<file path="config.mk">
export PLATFORM = asap7
export DESIGN_NAME = ahb_bus_arbiter_flat
export DESIGN_NICKNAME = d
export VERILOG_FILES = /design/src/rtl/ahb_bus_arbiter_if.sv /design/src/rtl/ahb_bus_arbiter.sv /design/src/flat_wrapper.sv
export SDC_FILE = /design/constraint.sdc
export NUM_CORES = 1
export LEC_CHECK = 0
export BUFFER_PORTS_ARGS = -buffer_cell BUFx2_ASAP7_75t_R
export CORE_MARGIN = 3
export CORE_UTILIZATION = 40
export CORNER = BC
export CTS_CLUSTER_SIZE = 28
export DETAILED_ROUTE_END_ITERATION = 8
export PLACE_DENSITY = 0.69
export SLEW_MARGIN = 20
export SYNTH_ARGS = -nofsm -noshare
export SYNTH_HDL_FRONTEND = slang
export SYNTH_SLANG_ARGS = --single-unit
</file>
<file path="constraint.sdc">
# times in ps, capacitances in fF
create_clock -name clk -period 370 [get_ports clk]
set_input_delay 0 -clock clk [delete_from_list [all_inputs] [get_ports clk]]
set_output_delay 0 -clock clk [all_outputs]
set_load 2 [all_outputs]
</file>
<file path="src/rtl/ahb_bus_arbiter_if.sv">
// Bundles the requester handshakes and the AHB-Lite bus of the two-master arbiter.
// Modport master is the arbiter, which drives the AHB bus; slave is everything around it.
interface ahb_bus_arbiter_if #(
    parameter int ADDR_W = 32,
    parameter int DATA_W = 32
);
    logic              req0;
    logic [ADDR_W-1:0] addr0;
    logic              req1;
    logic              we1;
    logic [ADDR_W-1:0] addr1;
    logic [2:0]        size1;
    logic [DATA_W-1:0] wdata1;
    logic              gnt0;
    logic              gnt1;
    logic              done0;
    logic              done1;
    logic [DATA_W-1:0] rdata;
    logic              err;
    logic [1:0]        htrans;
    logic [ADDR_W-1:0] haddr;
    logic              hwrite;
    logic [2:0]        hsize;
    logic [3:0]        hprot;
    logic [DATA_W-1:0] hwdata;
    logic              hready;
    logic              hresp;
    logic [DATA_W-1:0] hrdata;

    modport master (
        input  req0, addr0, req1, we1, addr1, size1, wdata1, hready, hresp, hrdata,
        output gnt0, gnt1, done0, done1, rdata, err,
        output htrans, haddr, hwrite, hsize, hprot, hwdata
    );

    modport slave (
        output req0, addr0, req1, we1, addr1, size1, wdata1, hready, hresp, hrdata,
        input  gnt0, gnt1, done0, done1, rdata, err,
        input  htrans, haddr, hwrite, hsize, hprot, hwdata
    );
endinterface

</file>
<file path="src/rtl/ahb_bus_arbiter.sv">
// Round-robin two-master AHB-Lite arbiter running one non-pipelined transfer at a time.
// Define AHB_ARB_TIMEOUT_EN to abort data phases that wait TIMEOUT_CYCLES without hready.
module ahb_bus_arbiter #(
    parameter int ADDR_W         = 32,
    parameter int DATA_W         = 32,
    parameter int TIMEOUT_CYCLES = 16
) (
    input logic             clk,
    input logic             reset,
    ahb_bus_arbiter_if.master bus
);
    typedef enum logic [1:0] {ST_IDLE, ST_ADDR, ST_DATA} state_t;

    state_t            state_q, state_d;
    logic              last_gnt_q, last_gnt_d;
    logic              gnt0_q, gnt0_d, gnt1_q, gnt1_d;
    logic              done0_q, done0_d, done1_q, done1_d;
    logic [DATA_W-1:0] rdata_q, rdata_d;
    logic              err_q, err_d;
    logic [1:0]        htrans_q, htrans_d;
    logic [ADDR_W-1:0] haddr_q, haddr_d;
    logic              hwrite_q, hwrite_d;
    logic [2:0]        hsize_q, hsize_d;
    logic [3:0]        hprot_q, hprot_d;
    logic [DATA_W-1:0] hwdata_q, hwdata_d;

    logic elig0, elig1, grant_any, pick1, abort_hit;

    if (TIMEOUT_CYCLES < 1) begin : g_bad_timeout
        $error("TIMEOUT_CYCLES must be at least 1");
    end

    // A requester is ignored in its own done cycle so a held req is not re-granted.
    assign elig0     = bus.req0 && !done0_q;
    assign elig1     = bus.req1 && !done1_q;
    assign grant_any = elig0 || elig1;
    assign pick1     = elig1 && (!elig0 || !last_gnt_q);

`ifdef AHB_ARB_TIMEOUT_EN
    localparam int WAIT_W = $clog2(TIMEOUT_CYCLES + 1);
    logic [WAIT_W-1:0] wait_q, wait_d;

    assign abort_hit = (state_q == ST_DATA) && !bus.hready &&
                       (wait_q == WAIT_W'(TIMEOUT_CYCLES - 1));

    always_ff @(posedge clk or negedge reset) begin
        if (!reset) begin
            wait_q <= '0;
        end else begin
            wait_q <= wait_d;
        end
    end

    always_comb begin
        wait_d = wait_q;
        if (state_q == ST_ADDR) begin
            wait_d = '0;
        end else if (state_q == ST_DATA && !bus.hready) begin
            wait_d = wait_q + 1'b1;
        end
    end
`else
    assign abort_hit = 1'b0;
`endif

    always_ff @(posedge clk or negedge reset) begin
        if (!reset) begin
            state_q    <= ST_IDLE;
            last_gnt_q <= 1'b1;
            gnt0_q     <= 1'b0;
            gnt1_q     <= 1'b0;
            done0_q    <= 1'b0;
            done1_q    <= 1'b0;
            rdata_q    <= '0;
            err_q      <= 1'b0;
            htrans_q   <= 2'b00;
            haddr_q    <= '0;
            hwrite_q   <= 1'b0;
            hsize_q    <= 3'b000;
            hprot_q    <= 4'b0000;
            hwdata_q   <= '0;
        end else begin
            state_q    <= state_d;
            last_gnt_q <= last_gnt_d;
            gnt0_q     <= gnt0_d;
            gnt1_q     <= gnt1_d;
            done0_q    <= done0_d;
            done1_q    <= done1_d;
            rdata_q    <= rdata_d;
            err_q      <= err_d;
            htrans_q   <= htrans_d;
            haddr_q    <= haddr_d;
            hwrite_q   <= hwrite_d;
            hsize_q    <= hsize_d;
            hprot_q    <= hprot_d;
            hwdata_q   <= hwdata_d;
        end
    end

    always_comb begin
        state_d = state_q;
        case (state_q)
            ST_IDLE: if (grant_any) state_d = ST_ADDR;
            ST_ADDR: state_d = ST_DATA;
            ST_DATA: if (bus.hready || abort_hit) state_d = ST_IDLE;
            default: state_d = ST_IDLE;
        endcase
    end

    // Registered outputs: every field holds unless the current state updates it.
    always_comb begin
        last_gnt_d = last_gnt_q;
        gnt0_d     = gnt0_q;
        gnt1_d     = gnt1_q;
        done0_d    = 1'b0;
        done1_d    = 1'b0;
        rdata_d    = rdata_q;
        err_d      = err_q;
        htrans_d   = htrans_q;
        haddr_d    = haddr_q;
        hwrite_d   = hwrite_q;
        hsize_d    = hsize_q;
        hprot_d    = hprot_q;
        hwdata_d   = hwdata_q;
        case (state_q)
            ST_IDLE: begin
                if (grant_any) begin
                    last_gnt_d = pick1;
                    gnt0_d     = !pick1;
                    gnt1_d     = pick1;
                    htrans_d   = 2'b10;
                    haddr_d    = pick1 ? bus.addr1 : bus.addr0;
                    hwrite_d   = pick1 && bus.we1;
                    hsize_d    = pick1 ? bus.size1 : 3'b010;
                    hprot_d    = pick1 ? 4'b0011 : 4'b0010;
                    hwdata_d   = pick1 ? bus.wdata1 : '0;
                end
            end
            ST_ADDR: begin
                htrans_d = 2'b00;
            end
            ST_DATA: begin
                if (bus.hready) begin
                    done0_d = gnt0_q;
                    done1_d = gnt1_q;
                    rdata_d = hwrite_q ? '0 : bus.hrdata;
                    err_d   = bus.hresp;
                    gnt0_d  = 1'b0;
                    gnt1_d  = 1'b0;
                end else if (abort_hit) begin
                    done0_d = gnt0_q;
                    done1_d = gnt1_q;
                    rdata_d = '0;
                    err_d   = 1'b1;
                    gnt0_d  = 1'b0;
                    gnt1_d  = 1'b0;
                end
            end
            default: begin
                gnt0_d = 1'b0;
                gnt1_d = 1'b0;
            end
        endcase
    end

    assign bus.gnt0   = gnt0_q;
    assign bus.gnt1   = gnt1_q;
    assign bus.done0  = done0_q;
    assign bus.done1  = done1_q;
    assign bus.rdata  = rdata_q;
    assign bus.err    = err_q;
    assign bus.htrans = htrans_q;
    assign bus.haddr  = haddr_q;
    assign bus.hwrite = hwrite_q;
    assign bus.hsize  = hsize_q;
    assign bus.hprot  = hprot_q;
    assign bus.hwdata = hwdata_q;
endmodule

</file>
<file path="src/flat_wrapper.sv">
// flat-port wrapper written by rule: the top's interface ports become plain ports
module ahb_bus_arbiter_flat 
#(
    parameter int ADDR_W         = 32,
    parameter int DATA_W         = 32,
    parameter int TIMEOUT_CYCLES = 16
)
  (clk, reset, bus_req0, bus_addr0, bus_req1, bus_we1, bus_addr1, bus_size1, bus_wdata1, bus_hready, bus_hresp, bus_hrdata, bus_gnt0, bus_gnt1, bus_done0, bus_done1, bus_rdata, bus_err, bus_htrans, bus_haddr, bus_hwrite, bus_hsize, bus_hprot, bus_hwdata);
  ahb_bus_arbiter_if #(.ADDR_W(ADDR_W), .DATA_W(DATA_W)) bus_i ();
  input logic clk;
  input logic reset;
  input wire logic [$bits(bus_i.req0)-1:0] bus_req0;
  input wire logic [$bits(bus_i.addr0)-1:0] bus_addr0;
  input wire logic [$bits(bus_i.req1)-1:0] bus_req1;
  input wire logic [$bits(bus_i.we1)-1:0] bus_we1;
  input wire logic [$bits(bus_i.addr1)-1:0] bus_addr1;
  input wire logic [$bits(bus_i.size1)-1:0] bus_size1;
  input wire logic [$bits(bus_i.wdata1)-1:0] bus_wdata1;
  input wire logic [$bits(bus_i.hready)-1:0] bus_hready;
  input wire logic [$bits(bus_i.hresp)-1:0] bus_hresp;
  input wire logic [$bits(bus_i.hrdata)-1:0] bus_hrdata;
  output wire logic [$bits(bus_i.gnt0)-1:0] bus_gnt0;
  output wire logic [$bits(bus_i.gnt1)-1:0] bus_gnt1;
  output wire logic [$bits(bus_i.done0)-1:0] bus_done0;
  output wire logic [$bits(bus_i.done1)-1:0] bus_done1;
  output wire logic [$bits(bus_i.rdata)-1:0] bus_rdata;
  output wire logic [$bits(bus_i.err)-1:0] bus_err;
  output wire logic [$bits(bus_i.htrans)-1:0] bus_htrans;
  output wire logic [$bits(bus_i.haddr)-1:0] bus_haddr;
  output wire logic [$bits(bus_i.hwrite)-1:0] bus_hwrite;
  output wire logic [$bits(bus_i.hsize)-1:0] bus_hsize;
  output wire logic [$bits(bus_i.hprot)-1:0] bus_hprot;
  output wire logic [$bits(bus_i.hwdata)-1:0] bus_hwdata;
  assign bus_i.req0 = bus_req0;
  assign bus_i.addr0 = bus_addr0;
  assign bus_i.req1 = bus_req1;
  assign bus_i.we1 = bus_we1;
  assign bus_i.addr1 = bus_addr1;
  assign bus_i.size1 = bus_size1;
  assign bus_i.wdata1 = bus_wdata1;
  assign bus_i.hready = bus_hready;
  assign bus_i.hresp = bus_hresp;
  assign bus_i.hrdata = bus_hrdata;
  assign bus_gnt0 = bus_i.gnt0;
  assign bus_gnt1 = bus_i.gnt1;
  assign bus_done0 = bus_i.done0;
  assign bus_done1 = bus_i.done1;
  assign bus_rdata = bus_i.rdata;
  assign bus_err = bus_i.err;
  assign bus_htrans = bus_i.htrans;
  assign bus_haddr = bus_i.haddr;
  assign bus_hwrite = bus_i.hwrite;
  assign bus_hsize = bus_i.hsize;
  assign bus_hprot = bus_i.hprot;
  assign bus_hwdata = bus_i.hwdata;
  ahb_bus_arbiter #(.ADDR_W(ADDR_W), .DATA_W(DATA_W), .TIMEOUT_CYCLES(TIMEOUT_CYCLES)) u_core (.clk(clk), .reset(reset), .bus(bus_i));
endmodule
</file>
* Word level (Yosys, flattened, before mapping)
Cells that the tools add are included.
Storage, ports and cells: register bits 114, input port bits 138, output and inout bits 111, word-level logic and storage cells 58
Operators by class: equal/unequal tests 4, muxes and demuxes 21, bitwise gates (word level) 1, reductions and logical operators 18
Operator list (count):
- $mux 32 | 4
- $mux 1 | 9
- $reduce_and 2->1 | 4
- $mux 2 | 3
- $pmux 1 s3 | 2
- $pmux 2 s3 | 1
- $logic_not 1->1 | 5
- $logic_and 1x1->1 | 4
- $pmux 2 s2 | 1
- $mux 3 | 1
- $reduce_and 3->1 | 1
- $eq 2x1->1 const B | 1
- $eq 2x2->1 const B | 1
- $logic_not 2->1 | 1
- $logic_or 1x1->1 | 2
- $ne 2x1->1 const B | 1
- $ne 2x2->1 const B | 1
- $reduce_bool 2->1 | 1
- $not 1->1 | 1

* Longest topological paths before layout
Gate-level depths: netlist of the first run.
word-level depth 8, depth in mapped cells 7, depth with buffers taken out 5

* Least setup slack after synthesis of the first run
Ideal clock, no wire load.
path kind flip-flop to flip-flop, start register u_core.state_q[1], end register u_core.hwdata_q[26] (netlist: u_core.bus.hwdata[26]), library setup time 14.7 ps, data arrival time 150.3 ps, data required time 355.3 ps, path slack 205.0 ps, stages on the path, launching flop included 8, path buffers 2, period minus slack after synthesis 165.0 ps, cell sequence DFFASRHQNx1 > AND2x2 > OAI21x1 > INVx2 > AND2x4 > BUFx6f > BUFx6f > AO22x2
Between the ends: cells in the longest elaborated chain, start to end 2
RTL lines:
- from (decl) | line ahb_bus_arbiter.sv:14 | state_t state_q, state_d;
- from (signal assigned) | line ahb_bus_arbiter.sv:83 | state_q <= state_d;
- $logic_not 2->1 | line ahb_bus_arbiter.sv:125 | case (state_q)
- $reduce_and 2->1 (no source line)
- to (signal assigned) | line ahb_bus_arbiter.sv:96 | hwdata_q <= hwdata_d;
- to (decl) | line ahb_bus_arbiter.sv:25 | logic [DATA_W-1:0] hwdata_q, hwdata_d;
No other way between the ends. A chain may end at the register's enable or synchronous reset.

* Worst setup path in the final report of the first run
start register u_core.done1_q (netlist: u_core.bus.done1), end register u_core.hwdata_q[16] (netlist: u_core.bus.hwdata[16])
Between the ends: cells in the longest elaborated chain, start to end 4, elaborated cells on any way between the ends 6, those cells by class mux: 1; reduce/logical: 5
RTL lines:
- from (decl) | line ahb_bus_arbiter.sv:17 | logic done0_q, done0_d, done1_q, done1_d;
- from (signal assigned) | line ahb_bus_arbiter.sv:88 | done1_q <= done1_d;
- $logic_not 1->1 (*) | line ahb_bus_arbiter.sv:35 | assign elig1 = bus.req1 && !done1_q;
- $logic_and 1x1->1 (*) | line ahb_bus_arbiter.sv:35
- $logic_and 1x1->1 or $logic_or 1x1->1 (tied branches) | line ahb_bus_arbiter.sv:37, ahb_bus_arbiter.sv:36
- $mux 32 or $reduce_and 2->1 (tied branches)
Mark *: on every way between the ends. The rest lies on a longest branch, timed or not.

==> results by group, run 1 <==
Run status
  – Outcome: finished, violations left
  – Violated checks: hold timing

Floorplanning
  – Row cnt: 49
  – I/O pins: 249
  – Die Y: 19.5 um
  – Die footprint: 381 um2
  – Initial Util: 0.410
  – Core area: 178 um2
  – Die W: 19.5 um

Cells and area
  – NumNets Final: 1369
  – Commonest non-fill, non-tap cell in the layout: BUFx2
  – Area grow syn2layout: 75.3%
  – Ant. Diodes: 0
  – Share of post-route cells with drive strength above 1: 0.612
  – Post-route cell area: 128 um2
  – Highest-count cells in the layout ignoring fill and taps: BUFx2 (655), INVx1 (112), DFFASRHQNx1 (111), TIEHIx1 (111), AO21x1 (71)

Pwr
  – Combinational Power Share: 0.557
  – Clock Power Share: 0.111
  – PwrDens: 18200 nW/um2
  – P_leak: 60.6 nW
  – Seq pwr share: 0.332
  – Worst-case vdd ir drop: 0.00519 V
  – Switching power: 0.845 mW
  – Switching share of power: 0.364
  – P_int: 1.48 mW

Clock tree
  – CTS Hold Buffers Added: 186
  – CTS tree: done
  – Htree depth: 3
  – CTS sink cnt: 111
  – Worst-Skew Late Latency: 50 ps
  – Post_cts resized: 0
  – Post-CTS Setup Bufs: 0
  – CTS root buffer: BUFx4
  – CTS buffer count: 9
  – Worst-path clk slew: 24 ps
  – CTS Buffer Depth: 2

Global route
  – Total GRT Usage: 0.0788
  – GRT overflow: 0
  – Largest net degree at the start of global routing: 75
  – First-pass GRT wire length: 3790 um
  – Vias in the first global route: 6650

Route
  – Via count: 7912
  – Pre-antenna DRT Iters: 4
  – Final ANT Viol Nets: 0
  – Drt via density: 5.93
  – Routed len/inst: 2.21 um
  – DR iter-0 viols: 132
  – DR DRC count: 0
  – DRT Wirelength: 2950 um

Place
  – HPWL Detailed: 1820 um
  – Dpl ws: 153 ps
  – RePlAce Congestion: 0.564
  – Port Buffer Count: 245
  – Cell Area, Placed: 96.2 um2

STA
  – Hold Vio Cnt, Final: 16
  – Worst hold slack: -11.6 ps
  – Skew final: 3.44 ps
  – Slew @ Worst Pin: 192 ps
  – Final Cycle Share: 0.657
  – RSZ-0062 raised after global routing: no
  – Worst setup margin: 127 ps
  – Final setup vio count: 0
  – Tmin final: 243 ps
  – Rel. slew slack: 0.401
  – Peak Freq: 4.11 GHz
  – Setup TNS: 0 ps
  – Slew Limit Fails: 0

Critical path
  – Largest stage delay, worst path: 51 ps
  – Crit path capture type: flip-flop
  – Flop-to-flop setup slack: 127 ps
  – Crit path required time: 408 ps
  – Worst Path Arrival: 281 ps
  – WS Path Type: reg -> reg
  – Slowest CP cell: DFFASRHQNx1
  – Crit path max fanout: 74
  – Startpoint Class: flip-flop
  – Worst path cell trace: AND2x2 > OAI21x1 > BUFx3 > AO22x1 > BUFx2

Synthesis
  – Main area contributors after synthesis: DFFASRHQNx1 (58%), AO21x1 (8.5%), INVx1 (6.7%), OA22x2 (6.4%), AO22x1 (5.2%)
  – Synth top area share: 0.577
  – Mapped Area: 73.0 um2
  – Avg Inst Size Synth: 0.151 um2
  – Sequential area share after synthesis: 0.577
  – Fraction of the mapped netlist area in compound gates: 0.221
  – Synth warn: 1
  – #FFs+latches synth: 111
  – Synth unique cells: 21
  – Simple-Gate Fraction of Synth Area: 0.0967
  – Mapped Cells: 483
  – Adder-Cell Fraction of Synth Area: 0
  – Leading area contributor after synthesis: DFFASRHQNx1
  – Largest family of logic cells by synthesized area: compound AO/OA/AOI/OAI gates
  – Post-synthesis xor/xnor area fraction: 0

Run
  – MaxCap Viol Count: 0

Min path
  – HP Class: in -> reg
[state kept, by name (all words and copies together), names as in the netlist]
signal and count:
u_core.bus.done0 1, u_core.bus.htrans 1, u_core.bus.hsize 3, u_core.state_q 2
u_core.bus.gnt0 1, u_core.last_gnt_q 1, u_core.bus.hprot 2, u_core.bus.gnt1 1
u_core.bus.rdata 32, u_core.bus.hwrite 1, u_core.bus.haddr 32, u_core.bus.done1 1
u_core.bus.err 1, u_core.bus.hwdata 32
[layout make-up]
class                      count  area [um2]
clock buffer                  11        1.33
clock inverter                 5       0.467
fill                         787        50.0
inverter                     113        4.96
multi-input combinational    223        23.2
sequential                   111        42.1
tap                           98        2.86
tie                          114        4.99
timing repair buffer         659        48.1
[worst paths after layout]
| check | cells after the start | endpoint | start |
|---|---|---|---|
| min in group asynchronous | 6 | u_core.last_gnt_q | reset |
| worst max register to register | 5 | u_core.bus.hwdata[16] | u_core.bus.done1 |
| max in group asynchronous | 6 | u_core.bus.haddr[20] | reset |
| worst min register to register | 1 | u_core.bus.hprot[1] | u_core.bus.hprot[1] |
| worst min-delay path | 4 | u_core.bus.haddr[9] | bus_addr1[9] |
| worst max-delay path | 5 | u_core.bus.hwdata[16] | u_core.bus.done1 |
[power by group through the flow]
stage	Sequential, mW	Combinational, mW	Clock, mW
after floorplan	0.763	0.712	0
after global placement	0.780	1.00	0
after CTS	0.767	1.12	0.258
after detailed placement	0.782	1.01	0
after global routing	0.779	1.35	0.271
final	0.771	1.29	0.258
[kinds of logic after synthesis]
logic type	count (synthesis)
other	2
buffers and inverters	147
AOI/OAI and AO/OA	143
DFF	111
and+or+nand+nor	80
[routing by layer]
metal  share of wire  vias to the layer above  wire length [um]  track usage
M1                 -                     2931                 -            -
M2              0.29                     4109               862        0.144
M3              0.47                      713              1390        0.140
M4              0.14                      157               421       0.0536
M5             0.092                        2               272       0.0561
M6           0.00034                        0                 1            0
M7                 0                        -                 0            0
[stage by stage]
stage          power (mW)  hold slack (ps)  cells  utilization
2_1_floorplan        1.47            -25.8    595            -
3_3_place_gp         1.78             13.6    908        0.541
3_5_place_dp         1.79             13.8    908        0.541
4_1_cts              2.14            -32.0   1110        0.627
5_1_grt              2.40            -13.3   1334        0.719
6_report             2.32            -11.6   1334        0.719
[cells in the mapped netlist]
cell	instances
INVx1	112
DFFASRHQNx1	111
AO21x1	71
AND2x2	38
AND3x1	34
OA22x2	32
AO22x1	29
BUFx2	26
AO22x2	6
BUFx3	6
NAND2x1	3
OA21x2	3
BUFx6f	2
NOR2x1	2
OR3x1	2
AND2x4	1
AOI21x1	1
INVx2	1
OAI21x1	1
TIEHIx1	1
TIELOx1	1
[worst max-delay path, delay by kind of cell (launching register included)]
| kind | cells | cell delay (ps) |
|---|---|---|
| buffers and inverters | 2 | 60 |
| AOI/OAI and AO/OA | 2 | 51 |
| DFF | 1 | 51 |
| and+or+nand+nor | 1 | 21 |
(Power assumes the default switching activity.)
==> run 2: changes to the inputs <==
--- a/config.mk
+++ b/config.mk
@@ -11,7 +11,7 @@
 export CORNER = BC
 export CTS_CLUSTER_SIZE = 28
 export DETAILED_ROUTE_END_ITERATION = 8
-export PLACE_DENSITY = 0.69
+export PLACE_DENSITY = 0.72
 export SLEW_MARGIN = 20
 export SYNTH_ARGS = -nofsm -noshare
 export SYNTH_HDL_FRONTEND = slang
==> constraint.sdc (replaced) <==
# times in ps, capacitances in fF
create_clock -name clk -period 210 [get_ports clk]
set_input_delay 0 -clock clk [delete_from_list [all_inputs] [get_ports clk]]
set_output_delay 0 -clock clk [all_outputs]
set_load 2 [all_outputs]
==> run 2 against run 1 <==
Compared with the run above: the flow still finishes with violations (hold timing); clock skew shrank 0.11 ps; critical endpoint is now u_core.bus.hwdata[22]; utilization up 0.75 points; largest cell class unchanged; critical path depth increased by 1; final area grew 1.0%; die area is the same; sequential share of layout area is 0.34 points lower; power up 75%; register-to-register slack got worse by 120 ps; setup slack lost 120 ps; global-route usage about the same.
==> results by group, run 2 (synthesis gave the netlist of run 1 again) <==
Pwr
  – PwrDens: 31500 nW/um2 (was 18200 nW/um2)
  – Total Power: 4.07 mW (was 2.32 mW)
  – Worst-case vdd ir drop: 0.0104 V (was 0.00519 V)
  – P_leak: 61.9 nW (was 60.6 nW)

Floorplanning
  – Die W: 19.5 um (unchanged)
  – I/O pins: 249 (unchanged)
  – Initial Util: 0.410 (unchanged)
  – Row cnt: 49 (unchanged)
  – Die footprint: 381 um2 (unchanged)
  – Core area: 178 um2 (unchanged)
  – Die Y: 19.5 um (unchanged)

Critical path
  – Crit path required time: 247 ps (was 408 ps)
  – Startpoint Class: flip-flop (unchanged)
  – Worst Path Arrival: 239 ps (was 281 ps)
  – Crit path max fanout: 39 (was 74)
  – WS Path Type: reg -> reg (unchanged)
  – Crit path capture type: flip-flop (unchanged)

Route
  – Drt via density: 5.84 (was 5.93)
  – M4 wire length: 422 um (was 421 um)
  – Via count: 7861 (was 7912)
  – M3 WL: 1350 um (was 1390 um)
  – DRT Wirelength: 2900 um (was 2950 um)
  – Final ANT Viol Nets: 0 (unchanged)
  – DR DRC count: 0 (unchanged)
  – DR iter-0 viols: 164 (was 132)
  – Wl on M2: 830 um (was 862 um)
  – Pre-antenna DRT Iters: 4 (unchanged)
  – Routed len/inst: 2.15 um (was 2.21 um)

Cells and area
  – NumNets Final: 1383 (was 1369)
  – Area grow syn2layout: 77.1% (was 75.3%)
  – Highest-count cells in the layout ignoring fill and taps: BUFx2 (660), INVx1 (112), DFFASRHQNx1 (111), TIEHIx1 (111), AO21x1 (71) (was BUFx2 (655), INVx1 (112), DFFASRHQNx1 (111), TIEHIx1 (111), AO21x1 (71))
  – Share of post-route cells with drive strength above 1: 0.615 (was 0.612)
  – Ant. Diodes: 0 (unchanged)
  – # fillers: 804 (was 787)
  – Commonest non-fill, non-tap cell in the layout: BUFx2 (unchanged)

Global route
  – GRT overflow: 0 (unchanged)
  – Vias in the first global route: 6632 (was 6650)
  – Largest net degree at the start of global routing: 44 (was 75)
  – First-pass GRT wire length: 3730 um (was 3790 um)
  – Total GRT Usage: 0.0786 (was 0.0788)

Run status
  – Violated checks: hold timing (unchanged)
  – Outcome: finished, violations left (unchanged)

STA
  – RSZ-0062 raised after global routing: no (unchanged)
  – Slew Limit Fails: 0 (unchanged)
  – Skew final: 3.33 ps (was 3.44 ps)
  – Setup TNS: 0 ps (unchanged)
  – Final Cycle Share: 0.963 (was 0.657)
  – Worst hold slack: -10.2 ps (was -11.6 ps)
  – Hold Vio Cnt, Final: 8 (was 16)
  – Tmin final: 202 ps (was 243 ps)
  – Peak Freq: 4.94 GHz (was 4.11 GHz)
  – Final setup vio count: 0 (unchanged)
  – Rel. slew slack: 0.741 (was 0.401)
  – Slew @ Worst Pin: 83.0 ps (was 192 ps)

Place
  – HPWL Detailed: 1820 um (about the same)
  – Port Buffer Count: 245 (unchanged)
  – RePlAce Congestion: 0.540 (was 0.564)

Clock tree
  – Worst-Skew Late Latency: 49 ps (was 50 ps)
  – CTS Buffer Depth: 2 (unchanged)
  – Worst-path clk slew: 21 ps (was 24 ps)
  – CTS buffer count: 9 (unchanged)
  – Post-CTS Setup Bufs: 0 (unchanged)
  – Htree depth: 3 (unchanged)
  – CTS tree: done (unchanged)
  – CTS sink cnt: 111 (unchanged)
  – CTS root buffer: BUFx4 (unchanged)

Min path
  – HP Class: in -> reg (unchanged)

Run
  – MaxCap Viol Count: 0 (unchanged)
run 2: cell count changes in the layout (fill, tap and decap cells not counted), sizes merged:
cell	before	now
BUF	670	687
INV	118	113
run 2: final cells by class:
type	count	area [um2]	share of cell area
multi-input combinational	223	23.2	0.179
timing repair buffer	673	49.6	0.384
clock buffer	14	1.65	0.0127
tap	98	2.86	0.0221
tie	114	4.99	0.0386
sequential	111	42.1	0.326
inverter	113	4.96	0.0384
run 2: final timing paths:
path                                              end                 from  cells after the start  slack, ps
worst min-delay path             u_core.bus.haddr[25]        bus_addr1[25]                      4        -10
worst min register to register    u_core.bus.hprot[1]  u_core.bus.hprot[1]                      1         38
worst max-delay path            u_core.bus.hwdata[22]    u_core.state_q[1]                      6          8
min in group asynchronous           u_core.bus.hwrite                reset                      5          3
worst max register to register  u_core.bus.hwdata[22]    u_core.state_q[1]                      6          8
max in group asynchronous           u_core.last_gnt_q                reset                      5        154
run 2: critical path, cell delays in order (launching register included):
cell and delay [ps]:
DFFASRHQNx1 53, AND2x2 19, OAI21x1 15, INVx2 19
AND2x4 28, AO22x1 23, BUFx2 14
run 2: where the power goes:
group / switching [mW] / total [mW] / internal, mW
logic: 1.09 / 2.30 / 1.21
registers: 0.112 / 1.33 / 1.22
clock network: 0.243 / 0.433 / 0.190
run 2: timing repair:
action,in CTS,in global routing
hold buffers,187,226
endpoints found under the setup margin,0,0
endpoints found under the hold margin,139,80
resized for setup,0,0
run 2: layer usage:
layer  part of all wire  global-route usage  vias up
M1                    -                   -     2957
M2                 0.29               0.133     4083
M3                 0.47               0.141      643
M4                 0.15              0.0584      178
M5                 0.10              0.0604        0
M6                    0                   0        0
M7                    0                   0        -
run 2: through the flow:
step | area (um2) | std cells | setup WS (ps) | utilization
2_1_floorplan | 77.9 | 595 | 45.0 | -
3_3_place_gp | 97.5 | 919 | 35.2 | 0.548
3_5_place_dp | 97.5 | 919 | 33.1 | 0.548
4_1_cts | 113 | 1120 | 17.2 | 0.634
5_1_grt | 129 | 1346 | 3.69 | 0.727
6_report | 129 | 1346 | 7.75 | 0.727
==> run 3: changes to the inputs <==
--- a/config.mk
+++ b/config.mk
@@ -11,6 +11,7 @@
 export CORNER = BC
 export CTS_CLUSTER_SIZE = 28
 export DETAILED_ROUTE_END_ITERATION = 8
+export MAX_ROUTING_LAYER = M5
 export PLACE_DENSITY = 0.72
 export SLEW_MARGIN = 20
 export SYNTH_ARGS = -nofsm -noshare
==> run 3 against run 2 <==
Compared with the run above: the flow still finishes with violations (hold timing); non-clock buffer count grew 4; sequential share of layout area down 0.18 points; critical endpoint is now u_core.bus.hwdata[21]; final area grew 0.54%; largest power group unchanged.
==> results by group, run 3 (synthesis gave the netlist of run 1 again) <==
Cells and area
  – Highest-count cells in the layout ignoring fill and taps: BUFx2 (663), INVx1 (112), DFFASRHQNx1 (111), TIEHIx1 (111), AO21x1 (71) (was BUFx2 (660), INVx1 (112), DFFASRHQNx1 (111), TIEHIx1 (111), AO21x1 (71))
  – NumNets Final: 1387 (was 1383)
  – # fillers: 787 (was 804)
  – Share of post-route cells with drive strength above 1: 0.617 (was 0.615)
  – Ant. Diodes: 0 (unchanged)
  – Commonest non-fill, non-tap cell in the layout: BUFx2 (unchanged)
  – Area grow syn2layout: 78.0% (was 77.1%)

Critical path
  – Crit path required time: 256 ps (was 247 ps)
  – Flop-to-flop setup slack: 8 ps (about the same)
  – Crit path max fanout: 39 (unchanged)
  – WS Path Type: reg -> reg (unchanged)
  – Worst Path Arrival: 248 ps (was 239 ps)
  – Crit path capture type: flip-flop (unchanged)
  – Startpoint Class: flip-flop (unchanged)

Run status
  – Outcome: finished, violations left (unchanged)
  – Violated checks: hold timing (unchanged)

Place
  – Dpl ws: 32.3 ps (was 33.1 ps)
  – Port Buffer Count: 245 (unchanged)
  – HPWL Detailed: 1820 um (about the same)
  – RePlAce Congestion: 0.581 (was 0.540)

STA
  – Skew final: 2.55 ps (was 3.33 ps)
  – Setup TNS: 0 ps (unchanged)
  – Slew Limit Fails: 0 (unchanged)
  – Worst hold slack: -10.8 ps (was -10.2 ps)
  – Final Cycle Share: 0.963 (about the same)
  – Slew @ Worst Pin: 80.0 ps (was 83.0 ps)
  – Peak Freq: 4.95 GHz (was 4.94 GHz)
  – Final setup vio count: 0 (unchanged)
  – Worst setup margin: 7.82 ps (was 7.75 ps)
  – Rel. slew slack: 0.750 (was 0.741)
  – Tmin final: 202 ps (about the same)
  – Hold Vio Cnt, Final: 11 (was 8)
  – RSZ-0062 raised after global routing: no (unchanged)

Route
  – DR iter-0 viols: 149 (was 164)
  – DRT Wirelength: 2960 um (was 2900 um)
  – M4 wire length: 399 um (was 422 um)
  – Wl on M2: 873 um (was 830 um)
  – Final ANT Viol Nets: 0 (unchanged)
  – Routed len/inst: 2.19 um (was 2.15 um)
  – DR DRC count: 0 (unchanged)
  – Drt via density: 5.85 (was 5.84)
  – Pre-antenna DRT Iters: 4 (unchanged)
  – M3 WL: 1430 um (was 1350 um)
  – Via count: 7914 (was 7861)

Pwr
  – Total Power: 4.12 mW (was 4.07 mW)
  – Switching share of power: 0.355 (was 0.356)
  – Seq pwr share: 0.324 (was 0.328)
  – P_leak: 62.6 nW (was 61.9 nW)
  – P_int: 2.66 mW (was 2.62 mW)
  – Switching power: 1.46 mW (was 1.45 mW)
  – Worst-case vdd ir drop: 0.0110 V (was 0.0104 V)
  – Clock Power Share: 0.119 (was 0.107)
  – Combinational Power Share: 0.557 (was 0.566)
  – PwrDens: 31700 nW/um2 (was 31500 nW/um2)

Global route
  – Total GRT Usage: 0.103 (was 0.0786)
  – Largest net degree at the start of global routing: 44 (unchanged)
  – Vias in the first global route: 6436 (was 6632)
  – First-pass GRT wire length: 3770 um (was 3730 um)
  – GRT overflow: 0 (unchanged)

Floorplanning
  – Initial Util: 0.410 (unchanged)
  – Core area: 178 um2 (unchanged)
  – Row cnt: 49 (unchanged)
  – Die Y: 19.5 um (unchanged)
  – I/O pins: 249 (unchanged)
  – Die W: 19.5 um (unchanged)
  – Die footprint: 381 um2 (unchanged)

Min path
  – HP Class: in -> reg (unchanged)

Clock tree
  – CTS sink cnt: 111 (unchanged)
  – Htree depth: 3 (unchanged)
  – Worst-path clk slew: 22 ps (was 21 ps)
  – CTS Buffer Depth: 2 (unchanged)
  – CTS buffer count: 9 (unchanged)
  – CTS root buffer: BUFx4 (unchanged)
  – Post-CTS Setup Bufs: 0 (unchanged)
  – CTS tree: done (unchanged)
  – Worst-Skew Late Latency: 49 ps (about the same)

Run
  – MaxCap Viol Count: 0 (unchanged)
[run 3: changes by cell type in the layout (fill, tap and decap cells not counted)]
| cell | previous run | this run |
|---|---|---|
| BUFx12 | 1 | 2 |
| BUFx2 | 660 | 663 |
| BUFx8 | 2 | 3 |
| INVx3 | 0 | 1 |
[run 3: critical path, stage by stage (launching register included)]
cell and delay [ps]:
DFFASRHQNx1 50, AND2x2 21, OAI21x1 17, INVx2 19, AND2x4 26, AO22x1 32, BUFx2 14
[run 3: metrics by stage]
step                area, um2  utilization  instances  hold WS [ps]
floorplan                77.9            -        595         -25.8
global placement         97.5        0.548        919          13.6
detailed placement       97.5        0.548        919          13.7
CTS                       113        0.637       1125         -31.6
global route              130        0.731       1352         -13.3
finish                    130        0.731       1352         -10.8
[run 3: path summary, 6_finish.rpt]
kind / cells after the start / from / end
setup / recovery: 6 / u_core.bus.done1 / u_core.bus.hwdata[21]
setup reg to reg: 6 / u_core.bus.done1 / u_core.bus.hwdata[21]
hold / removal: 4 / bus_addr1[1] / u_core.bus.haddr[1]
max in group asynchronous: 5 / reset / u_core.last_gnt_q
min in group asynchronous: 5 / reset / u_core.bus.haddr[5]
hold reg to reg: 1 / u_core.bus.hprot[1] / u_core.bus.hprot[1]
[run 3: what timing repair did]
| item | 4_1_cts | 5_1_grt |
|---|---|---|
| gates resized for setup | 0 | 0 |
| hold buffers | 190 | 227 |
| endpoints found under the hold margin | 131 | 79 |
| setup endpoints to repair | 0 | 0 |
[run 3: final cells by class]
cell class	instances	area [um2]	share of cell area
inverter	113	4.96	0.0381
clock buffer	15	1.98	0.0153
multi-input combinational	223	23.2	0.178
timing repair buffer	677	49.9	0.384
clock inverter	1	0.0729	0.000561
sequential	111	42.1	0.324
tap	98	2.86	0.0220
tie	114	4.99	0.0384
[run 3: power groups by stage]
stage | clock network (mW) | logic [mW] | registers [mW]
after detailed placement | 0 | 1.83 | 1.35
after CTS | 0.501 | 2.02 | 1.33
after global placement | 0 | 1.82 | 1.35
after floorplan | 0 | 1.25 | 1.34
final | 0.492 | 2.29 | 1.34
after global routing | 0.518 | 2.39 | 1.35
[run 3: routing by layer]
metal	track usage	vias up	share of wire
M1	-	2967	-
M2	0.151	4098	0.30
M3	0.145	678	0.48
M4	0.0459	171	0.13
M5	0.0502	0	0.087
M6	-	0	0
M7	-	-	0
